--- src/rtl/hl_rmii_pkg.sv ---
// Shared types and constants for the RMII transmit serializer.
package hl_rmii_pkg;

    typedef enum logic [1:0] {
        IDLE = 2'd0,
        XMIT = 2'd1,
        IPG  = 2'd2
    } tx_state_t;

    localparam int DIV100              = 1;
    localparam int DIV10_DEFAULT       = 10;
    localparam int IPG_NIBBLES_DEFAULT = 24;
    localparam int STATS_W             = 16;

endpackage

--- src/rtl/rmii_tx_timebase.sv ---
// Dibit/nibble strobe generator for the 50 MHz RMII domain; speed is latched
// only at nibble boundaries so a nibble never changes rate halfway through.
module rmii_tx_timebase
    import hl_rmii_pkg::*;
#(
    parameter int DIV10 = DIV10_DEFAULT
) (
    input  logic clk,
    input  logic rst,
    input  logic speed_100,
    output logic dibit_stb,
    output logic nibble_stb,
    output logic speed_lat
);

    localparam int CW = (DIV10 > 2) ? $clog2(DIV10) : 1;

    logic [CW-1:0] div_cnt;
    logic [CW-1:0] reload;
    logic          phase;
    logic          use_fast;

    assign dibit_stb  = (div_cnt == '0);
    assign nibble_stb = dibit_stb & phase;

    // The dibit starting at a nibble boundary already runs at the newly sampled speed.
    // NOTE: every always_comb output gets a default/complete assignment so no latch is inferred.
    always_comb begin
        use_fast = nibble_stb ? speed_100 : speed_lat;
        reload   = use_fast ? CW'(DIV100 - 1) : CW'(DIV10 - 1);
    end

    // NOTE: sequential state uses non-blocking assignments so all registers update together.
    always_ff @(posedge clk or posedge rst) begin
        if (rst) begin
            div_cnt   <= '0;
            phase     <= 1'b0;
            speed_lat <= 1'b1;
        end else if (dibit_stb) begin
            div_cnt <= reload;
            phase   <= ~phase;
            if (nibble_stb) begin
                speed_lat <= speed_100;
            end
        end else begin
            div_cnt <= div_cnt - 1'b1;
        end
    end

endmodule

--- src/rtl/rmii_tx_serializer.sv ---
// MII-to-RMII transmit serializer with inter-packet-gap guard.
// Optional frame statistics are built only when RMII_TX_STATS_EN is defined.
module rmii_tx_serializer
    import hl_rmii_pkg::*;
#(
    parameter int IPG_NIBBLES = IPG_NIBBLES_DEFAULT,
    parameter int DIV10       = DIV10_DEFAULT
) (
    input  logic        clk,
    input  logic        rst,
    input  logic        speed_100,
    output logic        mac_tx_ce,
    input  logic [3:0]  mac_txd,
    input  logic        mac_tx_en,
    output logic [1:0]  rmii_tx,
    output logic        rmii_tx_en,
    output logic        ipg_hold,
    output logic [15:0] frame_count,
    output logic        odd_nibble_err
);

    localparam int IW = (IPG_NIBBLES > 2) ? $clog2(IPG_NIBBLES) : 1;

    logic          dibit_stb;
    logic          nibble_stb;
    logic          speed_lat;
    logic          capture;
    tx_state_t     state, state_nx;
    logic [IW-1:0] ipg_cnt, ipg_cnt_nx;
    logic [1:0]    hold_hi;

    rmii_tx_timebase #(.DIV10(DIV10)) u_timebase (
        .clk        (clk),
        .rst        (rst),
        .speed_100  (speed_100),
        .dibit_stb  (dibit_stb),
        .nibble_stb (nibble_stb),
        .speed_lat  (speed_lat)
    );

    assign capture   = nibble_stb && (state != IPG);
    assign mac_tx_ce = capture;
    assign ipg_hold  = (state == IPG);

    always_ff @(posedge clk or posedge rst) begin
        if (rst) begin
            state   <= IDLE;
            ipg_cnt <= '0;
        end else begin
            state   <= state_nx;
            ipg_cnt <= ipg_cnt_nx;
        end
    end

    always_comb begin
        state_nx   = state;
        ipg_cnt_nx = ipg_cnt;
        case (state)
            IDLE: begin
                if (capture && mac_tx_en) begin
                    state_nx = XMIT;
                end
            end
            XMIT: begin
                if (capture && !mac_tx_en) begin
                    state_nx   = IPG;
                    ipg_cnt_nx = IW'(IPG_NIBBLES - 1);
                end
            end
            IPG: begin
                if (nibble_stb) begin
                    if (ipg_cnt == '0) begin
                        state_nx = IDLE;
                    end else begin
                        ipg_cnt_nx = ipg_cnt - 1'b1;
                    end
                end
            end
            default: state_nx = IDLE;
        endcase
    end

    // The low dibit goes straight out on the capture edge; only the high dibit needs holding.
    always_ff @(posedge clk or posedge rst) begin
        if (rst) begin
            hold_hi    <= 2'b00;
            rmii_tx_en <= 1'b0;
            rmii_tx    <= 2'b00;
        end else if (capture) begin
            hold_hi    <= mac_txd[3:2];
            rmii_tx_en <= mac_tx_en;
            rmii_tx    <= mac_tx_en ? mac_txd[1:0] : 2'b00;
        end else if (dibit_stb) begin
            rmii_tx    <= rmii_tx_en ? hold_hi : 2'b00;
        end
    end

`ifdef RMII_TX_STATS_EN
    logic               frame_end;
    logic [STATS_W-1:0] frame_cnt_q;
    logic               parity_q;
    logic               odd_err_q;

    assign frame_end = (state == XMIT) && capture && !mac_tx_en;

    // parity_q is 1 while the current frame holds an odd number of nibbles.
    always_ff @(posedge clk or posedge rst) begin
        if (rst) begin
            frame_cnt_q <= '0;
            parity_q    <= 1'b0;
            odd_err_q   <= 1'b0;
        end else begin
            if (capture && mac_tx_en) begin
                parity_q <= (state == IDLE) ? 1'b1 : ~parity_q;
            end
            if (frame_end) begin
                frame_cnt_q <= frame_cnt_q + 1'b1;
                if (parity_q) begin
                    odd_err_q <= 1'b1;
                end
            end
        end
    end

    assign frame_count    = frame_cnt_q;
    assign odd_nibble_err = odd_err_q;
`else
    assign frame_count    = '0;
    assign odd_nibble_err = 1'b0;
`endif

endmodule
--- config.mk ---
export PLATFORM = ihp-sg13g2
export DESIGN_NAME = rmii_tx_serializer
export DESIGN_NICKNAME = d
export VERILOG_FILES = /design/src/rtl/hl_rmii_pkg.sv /design/src/rtl/rmii_tx_timebase.sv /design/src/rtl/rmii_tx_serializer.sv
export SDC_FILE = /design/constraint.sdc
export NUM_CORES = 1
export LEC_CHECK = 0
export BUFFER_PORTS_ARGS = -buffer_cell sg13g2_buf_4
export CAP_MARGIN = 0
export CELL_PAD_IN_SITES_DETAIL_PLACEMENT = 1
export CELL_PAD_IN_SITES_GLOBAL_PLACEMENT = 2
export CORE_ASPECT_RATIO = 0.8
export CORE_MARGIN = 25
export CORE_UTILIZATION = 35
export CTS_CLUSTER_SIZE = 6
export DETAILED_ROUTE_END_ITERATION = 7
export PLACE_DENSITY = 0.89
export SYNTH_ARGS = -nofsm -noshare
export SYNTH_HDL_FRONTEND = slang
export SYNTH_SLANG_ARGS = --single-unit
--- constraint.sdc ---
create_clock -name clk -period 2.18 [get_ports clk]
set_clock_uncertainty 0.15 [all_clocks]
set_input_delay 0.327 -clock clk [delete_from_list [all_inputs] [get_ports clk]]
set_output_delay 0.327 -clock clk [all_outputs]
set_load 0.02 [all_outputs]
--- ihp-sg13g2_excerpts/config.mk ---
# Excerpt of ihp-sg13g2/config.mk
# A value set with ?= is a default, which the design's own settings replace.
export DONT_USE_CELLS += \
sg13g2_lgcp_1 \
sg13g2_sighold \
sg13g2_slgcp_1 \
sg13g2_dfrbp_2
export MIN_ROUTING_LAYER    ?= Metal2
export MAX_ROUTING_LAYER    ?= Metal5
--- ihp-sg13g2_excerpts/tech.lef ---
# Excerpt of ihp-sg13g2/lef/sg13g2_tech.lef
LAYER Metal2
  TYPE ROUTING ;
  DIRECTION VERTICAL ;
  PITCH 0.48 ;
  WIDTH 0.20 ;
END Metal2
LAYER Metal3
  TYPE ROUTING ;
  DIRECTION HORIZONTAL ;
  PITCH 0.42 ;
  WIDTH 0.20 ;
END Metal3
LAYER Metal4
  TYPE ROUTING ;
  DIRECTION VERTICAL ;
  PITCH 0.48 ;
  WIDTH 0.20 ;
END Metal4
LAYER Metal5
  TYPE ROUTING ;
  DIRECTION HORIZONTAL ;
  PITCH 0.42 ;
  WIDTH 0.20 ;
END Metal5
# Excerpt of ihp-sg13g2/lef/sg13g2_stdcell.lef
SITE CoreSite
  CLASS CORE ;
  SIZE 0.48 BY 3.78 ;
END CoreSite
--- ihp-sg13g2_excerpts/setRC.tcl ---
# Excerpt of ihp-sg13g2/setRC.tcl
# Resistance in kohm and capacitance in pF, per um of wire. Final timing uses extracted values instead.
set_layer_rc -layer Metal2 -resistance 2.53519E-03 -capacitance 1.69121E-04
set_layer_rc -layer Metal3 -resistance 1.54329E-03 -capacitance 1.82832E-04
set_layer_rc -layer Metal4 -resistance 6.31424E-04 -capacitance 1.66454E-04
set_layer_rc -layer Metal5 -resistance 6.84051E-04 -capacitance 8.57431E-05
set_wire_rc -signal -resistance 2.07259E-03 -capacitance 1.73072E-04
set_wire_rc -clock -resistance 2.48603E-03 -capacitance 1.44812E-04
--- ihp-sg13g2_excerpts/cells.lib ---
/* Parts of the Liberty data used for synthesis and timing (excerpt, values as in the source). It
   holds, for a selection of cell families, the type with the most instances after synthesis of the
   first run. Some cells of the worst setup path after synthesis of the first run are included. Some
   of that path's arcs have their delay table, with only the index points near the path's slews and
   loads. Further tables are examples, with their first few index points only. Everything else is
   left out. */
/* ihp-sg13g2/lib/sg13g2_stdcell_typ_1p20V_25C.lib */
library (sg13g2_stdcell_typ_1p20V_25C) {
  delay_model : table_lookup;
  capacitive_load_unit (1,pf);
  leakage_power_unit : "1pW";
  time_unit : "1ns";
  voltage_unit : "1V";
  input_threshold_pct_fall : 50;
  input_threshold_pct_rise : 50;
  nom_temperature : 25;
  nom_voltage : 1.2;
  output_threshold_pct_fall : 50;
  output_threshold_pct_rise : 50;
  slew_lower_threshold_pct_fall : 20;
  slew_lower_threshold_pct_rise : 20;
  slew_upper_threshold_pct_fall : 80;
  slew_upper_threshold_pct_rise : 80;
  operating_conditions (sg13g2_stdcell_typ_1p20V_25C) {
    process : 1;
    temperature : 25;
    voltage : 1.2;
  }
  lu_table_template (TIMING_DELAY_7x7ds1) {
    variable_1 : input_net_transition;
    variable_2 : total_output_net_capacitance;
  }
  power_lut_template (passive_POWER_7x1ds1) {
    variable_1 : input_transition_time;
  }
  cell (sg13g2_buf_1) {
    area : 7.2576;
    cell_leakage_power : 110.317;
    pin (X) {
      direction : "output";
      function : "A";
    }
    pin (A) {
      direction : "input";
      capacitance : 0.00226339;
    }
  }
  cell (sg13g2_buf_2) {
    area : 9.072;
    pin (X) {
      direction : "output";
      function : "A";
      timing () {
        related_pin : "A";
        timing_sense : positive_unate;
        timing_type : combinational;
        cell_fall (TIMING_DELAY_7x7ds1) {
          index_1 ("0.0186, 0.0966, 0.174");
          index_2 ("0.001, 0.0468");
          values ( \
            "0.0610477, 0.122568", \
            "0.0973287, 0.160149", \
            "0.121182, 0.185907" \
          );
        }
      }
    }
    pin (A) {
      direction : "input";
      capacitance : 0.00261926;
    }
  }
  cell (sg13g2_dfrbpq_1) {
    area : 48.9888;
    cell_leakage_power : 510.516;
    pin (Q) {
      direction : "output";
      function : "IQ";
      timing () {
        related_pin : "CLK";
        timing_sense : non_unate;
        timing_type : rising_edge;
        cell_fall (TIMING_DELAY_7x7ds1) {
          index_1 ("0.0186, 0.0966");
          index_2 ("0.001, 0.0234");
          values ( \
            "0.154285, 0.209118", \
            "0.191894, 0.246853" \
          );
        }
      }
    }
    pin (CLK) {
      direction : "input";
      capacitance : 0.00276968;
      internal_power () {
        rise_power (passive_POWER_7x1ds1) {
          index_1 ("0.0186, 0.0966, 0.174");
          values ( \
            "0.0110468, 0.0106605, 0.0106869" \
          );
        }
      }
    }
    pin (D) {
      direction : "input";
      capacitance : 0.00141962;
    }
    pin (RESET_B) {
      direction : "input";
      capacitance : 0.00508666;
    }
    ff (IQ,IQN) {
      clear : "RESET_B'";
      clocked_on : "CLK";
      next_state : "D";
    }
  }
  cell (sg13g2_inv_1) {
    area : 5.4432;
    cell_leakage_power : 63.0032;
    pin (Y) {
      direction : "output";
      function : "!(A)";
      timing () {
        related_pin : "A";
        timing_sense : negative_unate;
        timing_type : combinational;
        cell_rise (TIMING_DELAY_7x7ds1) {
          index_1 ("0.0186, 0.0966");
          index_2 ("0.001, 0.0234, 0.039");
          values ( \
            "0.0205647, 0.0848969, 0.128137", \
            "0.0398334, 0.127379, 0.172342" \
          );
        }
      }
    }
    pin (A) {
      direction : "input";
      capacitance : 0.00286745;
    }
  }
  cell (sg13g2_nand3_1) {
    area : 9.072;
    pin (Y) {
      direction : "output";
      function : "!(A*B*C)";
      timing () {
        related_pin : "B";
        timing_sense : negative_unate;
        timing_type : combinational;
        cell_fall (TIMING_DELAY_7x7ds1) {
          index_1 ("0.3294, 0.6408");
          index_2 ("0.001, 0.0234");
          values ( \
            "0.119542, 0.308527", \
            "0.151558, 0.395689" \
          );
        }
      }
    }
    pin (A) {
      direction : "input";
      capacitance : 0.00287977;
    }
    pin (B) {
      direction : "input";
      capacitance : 0.00300949;
    }
    pin (C) {
      direction : "input";
      capacitance : 0.00297917;
    }
  }
  cell (sg13g2_nor4_2) {
    area : 21.7728;
    pin (Y) {
      direction : "output";
      function : "!(A+B+C+D)";
      timing () {
        related_pin : "A";
        timing_sense : negative_unate;
        timing_type : combinational;
        cell_rise (TIMING_DELAY_7x7ds1) {
          index_1 ("0.0186, 0.0966");
          index_2 ("0.001, 0.0468");
          values ( \
            "0.111204, 0.386114", \
            "0.13666, 0.41212" \
          );
        }
      }
    }
    pin (A) {
      direction : "input";
      capacitance : 0.00575888;
    }
    pin (B) {
      direction : "input";
      capacitance : 0.00571716;
    }
    pin (C) {
      direction : "input";
      capacitance : 0.00567206;
    }
    pin (D) {
      direction : "input";
      capacitance : 0.00553397;
    }
  }
  cell (sg13g2_o21ai_1) {
    area : 9.072;
    cell_leakage_power : 126.64;
    pin (Y) {
      direction : "output";
      function : "!((A1+A2)*B1)";
    }
    pin (A1) {
      direction : "input";
      capacitance : 0.00337155;
    }
    pin (A2) {
      direction : "input";
      capacitance : 0.0033406;
    }
    pin (B1) {
      direction : "input";
      capacitance : 0.00320963;
    }
  }
}
-- Word level (Yosys, flattened, before mapping)
Index checks and enable logic that the tools add are counted.
Widths: inputs -> output; s select.
- input port bits: 8
- bits in registers: 18
- memories: 0
- RAM bits: 0
- latch bits: 0
- output and inout bits: 22
- word-level logic and storage cells: 47
- memory bits (read-only): 0
- add/sub/neg operators: 2
- equal/unequal tests: 8
- magnitude comparators: 0
- shift operators: 0
- multiplexer cells: 16
- reductions and logical operators: 11
- bitwise logic cells: 2
- multiply operators: 0
- divide/modulo/power cells: 0
- operators by type and width (cell ; number):
    $mux 2 ; 8
    $mux 5 ; 3
    $pmux 5 s2 ; 1
    $mux 4 ; 2
    $ne 2x2->1 const B ; 4
    $reduce_and 4->1 ; 2
    $pmux 2 s3 ; 1
    $logic_not 5->1 ; 1
    $sub 5x1->5 const B ; 1
    $logic_not 4->1 ; 1
    $ne 2x1->1 const B ; 2
    $reduce_bool 2->1 ; 2
    $sub 4x1->4 const B ; 1
    $logic_and 1x1->1 ; 3
    $eq 2x1->1 const B ; 1
    $eq 2x2->1 const B ; 1
    $logic_not 2->1 ; 1
    $and 1x1->1 ; 1
    $logic_not 1->1 ; 1
    $mux 1 ; 1
    $not 1->1 ; 1

-- Depth between registers and ports, before layout
Gate-level depths: netlist of the first run.
- word-level depth: 6
- depth in mapped cells: 5
- depth with buffers taken out: 5

-- Hierarchy
Synthesis of the first run repeated with hierarchy kept, for this count alone.
- cell total of the unflattened synthesis: 104
- area, all modules: 1662.0 um^2
- by module, submodules not included (module ; area each (um^2) ; sequential area each (um^2) ; cells an instance ; instances):
    rmii_tx_serializer ; 1170.3 ; 587.9 ; 78 ; 1
    rmii_tx_timebase ; 491.7 ; 293.9 ; 26 ; 1

-- Worst setup path before layout of the first run
Ideal clock, no wire load.
- path type: reg-to-output
- start point: register u_timebase.div_cnt[2]
- end point: output port mac_tx_ce
- path slack: 0.850 ns
- data arrival time: 0.853 ns
- buffers on the path: 1
- required time: 1.703 ns
- cell stages (with the launch flop): 5
- cell sequence: dfrbpq_1 > nor4_2 > nand3_1 > buf_2 > inv_1
- cells in the longest elaborated chain, start to end: 3
- ends and longest elaborated chain (element ; line ; source):
    from (decl) ; rmii_tx_timebase.sv:18 ; logic [CW-1:0] div_cnt;
    from (signal assigned) ; rmii_tx_timebase.sv:40 ; div_cnt <= reload;
    from (signal assigned) ; rmii_tx_timebase.sv:46 ; div_cnt <= div_cnt - 1'b1;
    $logic_not 4->1 ; rmii_tx_timebase.sv:23 ; assign dibit_stb = (div_cnt == '0);
    $and 1x1->1 ; rmii_tx_timebase.sv:24 ; assign nibble_stb = dibit_stb & phase;
    $logic_and 1x1->1 ; rmii_tx_serializer.sv:41 ; assign capture = nibble_stb && (state != IPG);
    to (decl) ; rmii_tx_serializer.sv:12 ; output logic mac_tx_ce,
Every way passes these cells.

-- Worst setup path in the final report of the first run
Same ends and word-level chain as after synthesis.

-- Cells and area after synthesis of the first run, for the excerpt's cell types
- cells by type (cell type ; number ; total area (um^2)):
    dfrbpq_1 ; 18 ; 881.8
    buf_1 ; 18 ; 130.6
    o21ai_1 ; 10 ; 90.7
    inv_1 ; 9 ; 49.0
    nand3_1 ; 7 ; 63.5
    nor4_2 ; 1 ; 21.8
    buf_2 ; 1 ; 9.1
    types not in the excerpt (20) ; 42 ; 442.6
    total ; 106 ; 1689.1

-- Worst setup path after synthesis of the first run, arc by arc
Ideal clock, no wire load.
- path type: reg-to-output
- clock arrival at the launching flip-flop: 0.0000 ns
- arc by arc (cell type ; pins ; edges ; slew at the input (ns) ; load (pF) ; cell delay (ns) ; arrival at the output (ns)):
    dfrbpq_1 ; CLK -> Q ; rise -> fall ; 0.0000 ; 0.0183 ; 0.1876 ; 0.1876
    nor4_2 ; A -> Y ; fall -> rise ; 0.0641 ; 0.0329 ; 0.3176 ; 0.5052
    nand3_1 ; B -> Y ; rise -> fall ; 0.3319 ; 0.0026 ; 0.1331 ; 0.6384
    buf_2 ; A -> X ; fall -> fall ; 0.0875 ; 0.0235 ; 0.1239 ; 0.7623
    inv_1 ; A -> Y ; fall -> rise ; 0.0499 ; 0.0200 ; 0.0908 ; 0.8531
- data arrival time: 0.8531 ns
- required time: 1.7030 ns
- path slack: 0.8499 ns

==> impl_metrics.yaml, run 1 <==
drt:
  vias: 725
  drtIter0Drc: 68
  wl_metal4_um: 18
  dr_wl_metal3_um: 1420
  ant_nets: 0
  wire_per_inst_um: 26.8
  drt_pass1_iterations: 4
  drc: 0
  finalWirelength_um: 3400
  vias_per_cell: 5.71
  wirelength_metal2_um: 1970
critical_path:
  crit_path_end_kind: "primary output"
  crit_fanout: 6
  r2r_end: "ipg_cnt[1]"
  crit_buf_inv: 2
  crit_path_top_delay_cell: "nand3_1"
  critPathLaunch: "u_timebase.div_cnt[2]"
  path_delay_family: "simple AND/OR/NAND/NOR gates"
  r2r-start: "u_timebase.div_cnt[2]"
  path_class: "reg -> out"
  cpPeakStageDelay_ns: 0.28
  start_kind: "flip-flop"
  path_cells: "nor4_2, nand3_1, inv_1, buf_4"
  r2r_cells: 5
  worstPathArrival_ns: 1.08
  required_ns: 1.70
  reg2reg_slack_ns: 0.80
clock_network:
  clockBufferDepth: 2
  numCtsBuffers: 5
  clock-sinks: 18
  cts_setup_buffers: 0
  cts_tree: "built"
  clk_latency_ns: 0.19
  root_buffer: "buf_4"
  htreeDepth: 2
  cts_resized: 0
  cts-hold-fix-buffers: 0
  clk_pin_slew_ns: 0.04
die:
  die_x_um: 128
  die_h_um: 112
  coreArea_sq_mm: 0.00464
  dieArea_sq_mm: 0.0143
  placementRows: 16
  ioPinCount: 30
  initial_utilization_pct: 36.4
  nWellTaps: 0
synth:
  muxShareOfSynthArea_pct: 4.40
  syn_avg_cell_area_sq_um: 15.9
  ys_seq_elements: 18
  synth_warnings: 1
  netlist_area_sq_mm: 0.00169
  yosys.area.top_type: "dfrbpq_1"
  seq_area_frac_synth_pct: 52.2
  synth_comb_area_leader: "simple AND/OR/NAND/NOR gates"
  synth_xor_area_share_pct: 0.859
  synth_compound_area_share_pct: 13.0
  ys.flop_type: "dfrbpq_1"
  yosys-top-cells-area: "dfrbpq_1 (52%), buf_1 (7.7%), o21ai_1 (5.4%), nand3_1 (3.8%), nand2_1 (3.4%)"
  synth.distinct_cells: 27
  synth_top_area_share_pct: 52.2
  synth-simple-area-share_pct: 17.9
  synth_cells: 106
  synth_top_cells_by_count: "buf_1 (18), dfrbpq_1 (18), o21ai_1 (10), inv_1 (9), nand2_1 (8)"
sta:
  fin_tns_setup_ns: 0
  hold_ws_ns: 0.146
  finalHoldViolations: 0
  setup_viol: 0
  fin_crit_sh_pct: 71.2
  rsz0062_at_grt: "no"
  fin_ws_ns: 0.627
  slew_headroom_pct: 89.5
  period_needed_ns: 1.55
  worstMarginPinSlew_ns: 0.262
  fmax_ghz: 0.644
  slew_violations: 0
  drv_fanout: 0
global_route:
  antenna_found_initial: 0
  grt_pass1_vias: 804
  grt_pass1_wl_um: 5260
  grt_start_max_net_pins: 9
  grt.total_usage_pct: 3.50
  grt_overflow_total: 0
placement:
  dpl_worst_slack_ns: 0.800
  gp_congestion: 0.480
  dpl.hpwl_um: 2830
  portBuffers: 12
min_path:
  min_from: "state[1]"
  hold_depth: 1
  hold_end: "state[0]"
  hold_path_class: "reg -> reg"
status:
  status: "finished, final reports clean"
cells_and_area:
  drive_gt1_share_pct: 15.7
  area_growth_pct: 16.0
  nNetsFinal: 135
  diodes: 0
job:
  max-cap-violations: 0
pwr:
  power.leakage_nw: 164
  switching_power_uw: 323
  worst_ir_drop_vdd_uv: 3030
  comb_power_share_pct: 28.2
  p_sw_share_pct: 27.6
  internal_power_uw: 847
  power.density_mw_per_mm2: 597
  seq_power_share_pct: 57.9
  clock_power_share_pct: 13.9
-- through the flow --
step | power [mW] | instances | instance area (sq um) | utilization [%]
2_1_floorplan | 0.899 | 122 | 1810 | -
3_3_place_gp | 1.00 | 120 | 1880 | 40.4
3_5_place_dp | 1.02 | 120 | 1880 | 40.4
4_1_cts | 1.18 | 127 | 1960 | 42.2
5_1_grt | 1.24 | 127 | 1960 | 42.2
6_report | 1.17 | 127 | 1960 | 42.2
-- area by class of cell --
cell class,count,area [sq um]
Timing Repair Buffer,17,210
Inverter,9,49.0
Multi-Input combinational cell,59,611
Clock buffer,5,72.6
Sequential cell,18,882
Clock inverter,2,10.9
Tie cell,17,123
Fill cell,336,2690
-- layout by cell type (no fill, tap or decap), types with 2 or more instances in the layout --
cell	netlist	final
dfrbpq_1	18	18
a22oi_1	2	2
or2_1	2	2
a21o_1	3	3
buf_4	0	17
nand3_1	7	7
o21ai_1	10	10
nand4_1	2	2
mux2_1	3	3
inv_1	9	11
nor3_1	2	2
nor2_1	3	3
buf_1	18	5
tielo	1	17
nand2_1	8	8
a21oi_1	6	6
-- per-layer routing --
layer / GRT usage (%) / share of wire, % / vias to the layer above
Metal5: 0 / 0 / -
Metal4: 0 / 0.53 / 0
Metal3: 5.27 / 42 / 7
Metal2: 9.21 / 58 / 335
Metal1: - / - / 383
-- sequential cells by signal (all words and copies together), names as in the netlist --
register / count
ipg_cnt: 5
u_timebase.div_cnt: 4
hold_hi: 2
rmii_tx: 2
state: 2
rmii_tx_en: 1
u_timebase.phase: 1
u_timebase.speed_lat: 1
-- power groups by stage --
stage / clock, mW / sequential [mW] / combinational, mW
2_1_floorplan: 0 / 0.681 / 0.218
3_3_place_gp: 0 / 0.680 / 0.321
3_5_place_dp: 0 / 0.686 / 0.330
4_1_cts: 0.167 / 0.680 / 0.333
5_1_grt: 0.181 / 0.694 / 0.368
6_report: 0.162 / 0.677 / 0.330
-- worst max path at each step --
stage               slack [ns]  depth (start not counted)        end
floorplan                 0.85                          4  mac_tx_ce
global placement          0.87                          4  mac_tx_ce
detailed placement        0.80                          4  mac_tx_ce
CTS                       0.60                          4  mac_tx_ce
global route              0.49                          4  mac_tx_ce
finish                    0.63                          4  mac_tx_ce
-- cells by family after synthesis --
kind of cell | Yosys count
AO/OA/AOI/OAI | 22
XOR/XNOR | 1
buffers and inverters | 28
flip-flops | 18
multiplexers | 4
other | 1
AND/OR/NAND/NOR | 32
Note: power is estimated with default switching activity, not from simulation.
==> run 2, diff against run 1 <==
- CORE_UTILIZATION: 35 -> 29
- PLACE_DENSITY: 0.89 -> 0.79
- clock period: 2.18 -> 1.4 ns (I/O delays scaled with it)
==> run 2 against run 1 <==
  * Final area is 1.5% higher
  * Routed wire length is 1.1% higher
  * Die area is 12% higher
  * Critical path depth stayed put
  * Hold slack worse by 0.089 ns
  * Via count is 3.0% higher
  * Register-to-register slack worse by 0.68 ns
  * Global-route usage is 0.41 points lower
  * Largest power group unchanged
==> impl_metrics.yaml, run 2 (synthesis results as in run 1) <==
status:
  status: "finished, final reports clean"
critical_path:
  start_kind: "flip-flop"
  path_class: "reg -> out"
  required_ns: 1.04
  worstPathArrival_ns: 0.94
  crit_fanout: 4
  crit_path_end_kind: "primary output"
drt:
  wl_metal4_um: 13
  wirelength_metal2_um: 1780
  vias: 747
  ant_nets: 0
  drt_pass1_iterations: 4
  drtIter0Drc: 34
  drc: 0
  wire_per_inst_um: 26.5
  dr_wl_metal3_um: 1650
  vias_per_cell: 5.75
  finalWirelength_um: 3440
die:
  coreArea_sq_mm: 0.00543
  die_x_um: 135
  nWellTaps: 0
  initial_utilization_pct: 31.1
  placementRows: 17
  die_h_um: 118
  dieArea_sq_mm: 0.0160
  ioPinCount: 30
placement:
  dpl_cell_area_sq_mm: 0.00188
  portBuffers: 12
  dpl.hpwl_um: 2760
  gp_congestion: 0.547
pwr:
  power.total_mw: 1.84
  power.leakage_nw: 215
  power.density_mw_per_mm2: 927
  worst_ir_drop_vdd_uv: 3140
cells_and_area:
  final_cell_mix: "buf_4 (18), dfrbpq_1 (18), tielo (17)"
  diodes: 0
  area_growth_pct: 17.7
  largest_reg_flops: 5
  nNetsFinal: 138
  final_area_sq_mm: 0.00199
  drive_gt1_share_pct: 16.2
  largestRegisters: "ipg_cnt x5, u_timebase.div_cnt x4"
  regMostFlops: "ipg_cnt"
sta:
  slew_violations: 0
  slew_headroom_pct: 90.7
  period_needed_ns: 1.30
  worstMarginPinSlew_ns: 0.234
  fmax_ghz: 0.767
  drv_fanout: 0
  setup_viol: 0
  finalHoldViolations: 0
  hold_ws_ns: 0.0570
  fin_crit_sh_pct: 93.1
global_route:
  grt_overflow_total: 0
  grt.total_usage_pct: 3.09
  grt_pass1_vias: 783
  grt_pass1_wl_um: 5180
  grt_start_max_net_pins: 9
  antenna_found_initial: 0
clock_network:
  clk_pin_slew_ns: 0.04
  numCtsBuffers: 5
  cts-hold-fix-buffers: 0
  cts_tree: "built"
  clk_latency_ns: 0.19
  htreeDepth: 2
  root_buffer: "buf_4"
  clockBufferDepth: 2
  clock-sinks: 18
job:
  max-cap-violations: 0
min_path:
  hold_path_class: "in -> reg"
[run 2: changes by cell type in the layout (fill, tap and decap cells not counted), sizes merged]
cell	before	now
buf	22	25
[run 2: path summary, 6_finish.rpt]
path	startpoint	depth (start not counted)	end	slack, ns
worst max-delay path	u_timebase.div_cnt[1]	4	mac_tx_ce	0.1
worst min-delay path	mac_tx_en	3	state[0]	0.06
worst max register to register	u_timebase.div_cnt[1]	5	ipg_cnt[1]	0.12
worst min register to register	state[1]	1	state[0]	0.12
max in group asynchronous	rst	3	u_timebase.div_cnt[0]	0.65
min in group asynchronous	rst	2	hold_hi[0]	0.15
[run 2: final cells by class]
type,instances,area [sq um]
flip-flops and latches,18,882
inverters,9,49.0
tie cells,17,123
multi-input cells,59,611
fillers,385,3440
clock inverters,2,10.9
repair buffers,20,240
clock buffers,5,72.6
[run 2: stage by stage]
step                      instances  utilization, %  TNS, ns  worst slack (ns)
after detailed placement        120            34.6        0            0.0699
after global placement          120            34.6        0             0.141
after floorplan                 122               -        0             0.185
after global routing            130            36.6  -0.0208           -0.0208
after CTS                       127            36.1        0            0.0502
final                           130            36.6        0            0.0968
[run 2: power breakdown]
part	switching [mW]	internal, mW
clock	0.121	0.135
combinational	0.281	0.241
sequential	0.109	0.955
[run 2: timing repair]
action                                  CTS  global route
gates resized for setup                   0             0
endpoints found under the setup margin    0             4
setup buffers                             0             3
hold endpoints to repair                  0             0
[run 2: worst max-delay path, stage by stage, from the launching register on]
cell and delay, ns:
dfrbpq_1 0.21, nor4_2 0.23, nand3_1 0.16, inv_1 0.06, buf_4 0.10
[run 2: per-layer routing]
layer   vias up  track usage [%]  part of all wire, %
Metal1      392                -                    -
Metal2      349             7.17                   52
Metal3        6             5.37                   48
Metal4        0                0                 0.38
Metal5        -                0                    0
==> run 3, diff against run 2 <==
--- a/config.mk
+++ b/config.mk
@@ -11,3 +11,3 @@
 export CELL_PAD_IN_SITES_GLOBAL_PLACEMENT = 2
-export CORE_ASPECT_RATIO = 0.8
+export CORE_ASPECT_RATIO = 1.5
 export CORE_MARGIN = 25
==> constraint.sdc (replaced) <==
create_clock -name clk -period 1.4 [get_ports clk]
set_clock_uncertainty 0.15 [all_clocks]
set_input_delay 0 -clock clk [delete_from_list [all_inputs] [get_ports clk]]
set_output_delay 0 -clock clk [all_outputs]
set_load 0.02 [all_outputs]
==> run 3 against run 2 <==
  * Routed wire length is 2.3% higher
  * Critical path type is now reg -> reg
  * Critical endpoint is now ipg_cnt[1]
  * Clock power is 2% lower
  * Sequential share of layout area is 1.8 points lower
  * Total power hardly changed
  * Hold slack better by 0.077 ns
  * Sequential cell count stayed put
  * Sequential power hardly changed
  * Non-clock buffer count is 4 higher
  * Utilization is 0.58 points higher
  * Global-route usage hardly changed
==> impl_metrics.yaml, run 3 (synthesis results as in run 1) <==
drt:
  drtIter0Drc: 39
  drt_pass1_iterations: 4
  vias_per_cell: 5.45
  drc: 0
  vias: 730
  wire_per_inst_um: 26.3
  ant_nets: 0
  finalWirelength_um: 3520
placement:
  dpl_worst_slack_ns: 0.0981
  dpl.hpwl_um: 2820
  portBuffers: 12
  gp_congestion: 0.490
global_route:
  grt_overflow_total: 0
  grt_pass1_vias: 759
  grt.total_usage_pct: 3.12
  grt_pass1_wl_um: 5140
  antenna_found_initial: 0
  grt_start_max_net_pins: 9
clock_network:
  root_buffer: "buf_4"
  cts_resized: 0
  clk_pin_slew_ns: 0.04
  clockBufferDepth: 2
  numCtsBuffers: 5
  clk_latency_ns: 0.19
  htreeDepth: 2
  cts_tree: "built"
  clock-sinks: 18
  cts_setup_buffers: 0
cells_and_area:
  nFillCells: 405
  final_common_cell: "dfrbpq_1"
  final_cell_mix: "dfrbpq_1 (18), tielo (17), buf_4 (17)"
  seq_area_sq_um: 882
  largest_reg_flops: 5
  multi_input_area_sq_um: 611
  largestRegisters: "ipg_cnt x5, u_timebase.div_cnt x4"
  nNetsFinal: 142
  drive_gt1_share_pct: 14.9
  regMostFlops: "ipg_cnt"
  diodes: 0
  area_growth_pct: 22.8
sta:
  slew_headroom_pct: 89.6
  setup_viol: 0
  rsz0062_at_grt: "no"
  worstMarginPinSlew_ns: 0.260
  fin_ws_ns: 0.134
  slew_violations: 0
  fin_tns_setup_ns: 0
  finalHoldViolations: 0
  drv_fanout: 0
  fmax_ghz: 0.790
  period_needed_ns: 1.27
  fin_crit_sh_pct: 90.5
job:
  max-cap-violations: 0
min_path:
  hold_path_class: "reg -> reg"
pwr:
  worst_ir_drop_vdd_uv: 3860
  power.density_mw_per_mm2: 888
  power.leakage_nw: 217
  power.total_mw: 1.84
die:
  die_h_um: 143
  die_x_um: 112
  nWellTaps: 0
  ioPinCount: 30
  coreArea_sq_mm: 0.00557
  dieArea_sq_mm: 0.0161
  placementRows: 24
  initial_utilization_pct: 30.3
status:
  status: "finished, final reports clean"
critical_path:
  worstPathArrival_ns: 1.16
  path_class: "reg -> reg"
  required_ns: 1.29
  crit_path_end_kind: "flip-flop"
  crit_fanout: 5
  start_kind: "flip-flop"
run 3: cell types whose count changed in the layout (fill, tap and decap cells not counted), sizes merged:
cell	previous run	this run
buf	25	22
dlygate4sd3	0	7
run 3: where the power goes:
group          switching (mW)  internal, mW
registers               0.120         0.955
logic                   0.274         0.241
clock network           0.116         0.135
total                   0.509          1.33
run 3: repair_timing:
item                                   CTS  global route
endpoints found under the hold margin   15             0
setup endpoints to repair                0             1
hold buffers                             7             0
run 3: area by class of cell:
type / count / area share [%]
tie cells: 17 / 5.95
clock inverters: 2 / 0.525
flip-flops and latches: 18 / 42.5
multi-input cells: 59 / 29.5
inverters: 9 / 2.36
clock buffers: 5 / 3.50
repair buffers: 24 / 15.7
run 3: routing by layer:
metal / GRT usage, % / vias to the layer above / wire length [um]
Metal5: 0 / - / 0
Metal4: 0 / 0 / 13
Metal3: 3.67 / 4 / 1130
Metal2: 9.63 / 325 / 2380
Metal1: - / 401 / -
run 3: final timing paths:
path,from,end,slack [ns],depth (start not counted)
max,u_timebase.div_cnt[1],ipg_cnt[1],0.13,4
min,state[1],state[0],0.13,1
max reg2reg,u_timebase.div_cnt[1],ipg_cnt[1],0.13,4
min reg2reg,state[1],state[0],0.13,1
max in group asynchronous,rst,rmii_tx[0],0.46,4
min in group asynchronous,rst,ipg_cnt[3],0.35,3
run 3: per-stage QoR:
stage	utilization, %	hold slack [ns]	area [sq um]	cells
floorplan	-	-0.0392	1810	122
global placement	33.7	0.0451	1880	120
detailed placement	33.7	0.0478	1880	120
CTS	37.2	0.133	2070	134
global route	37.2	0.151	2070	134
finish	37.2	0.134	2070	134
run 3: critical path, stage by stage (launching register included):
cell	delay [ns]
dfrbpq_1	0.21
nor4_2	0.27
nand2_2	0.15
a21o_1	0.18
a221oi_1	0.16
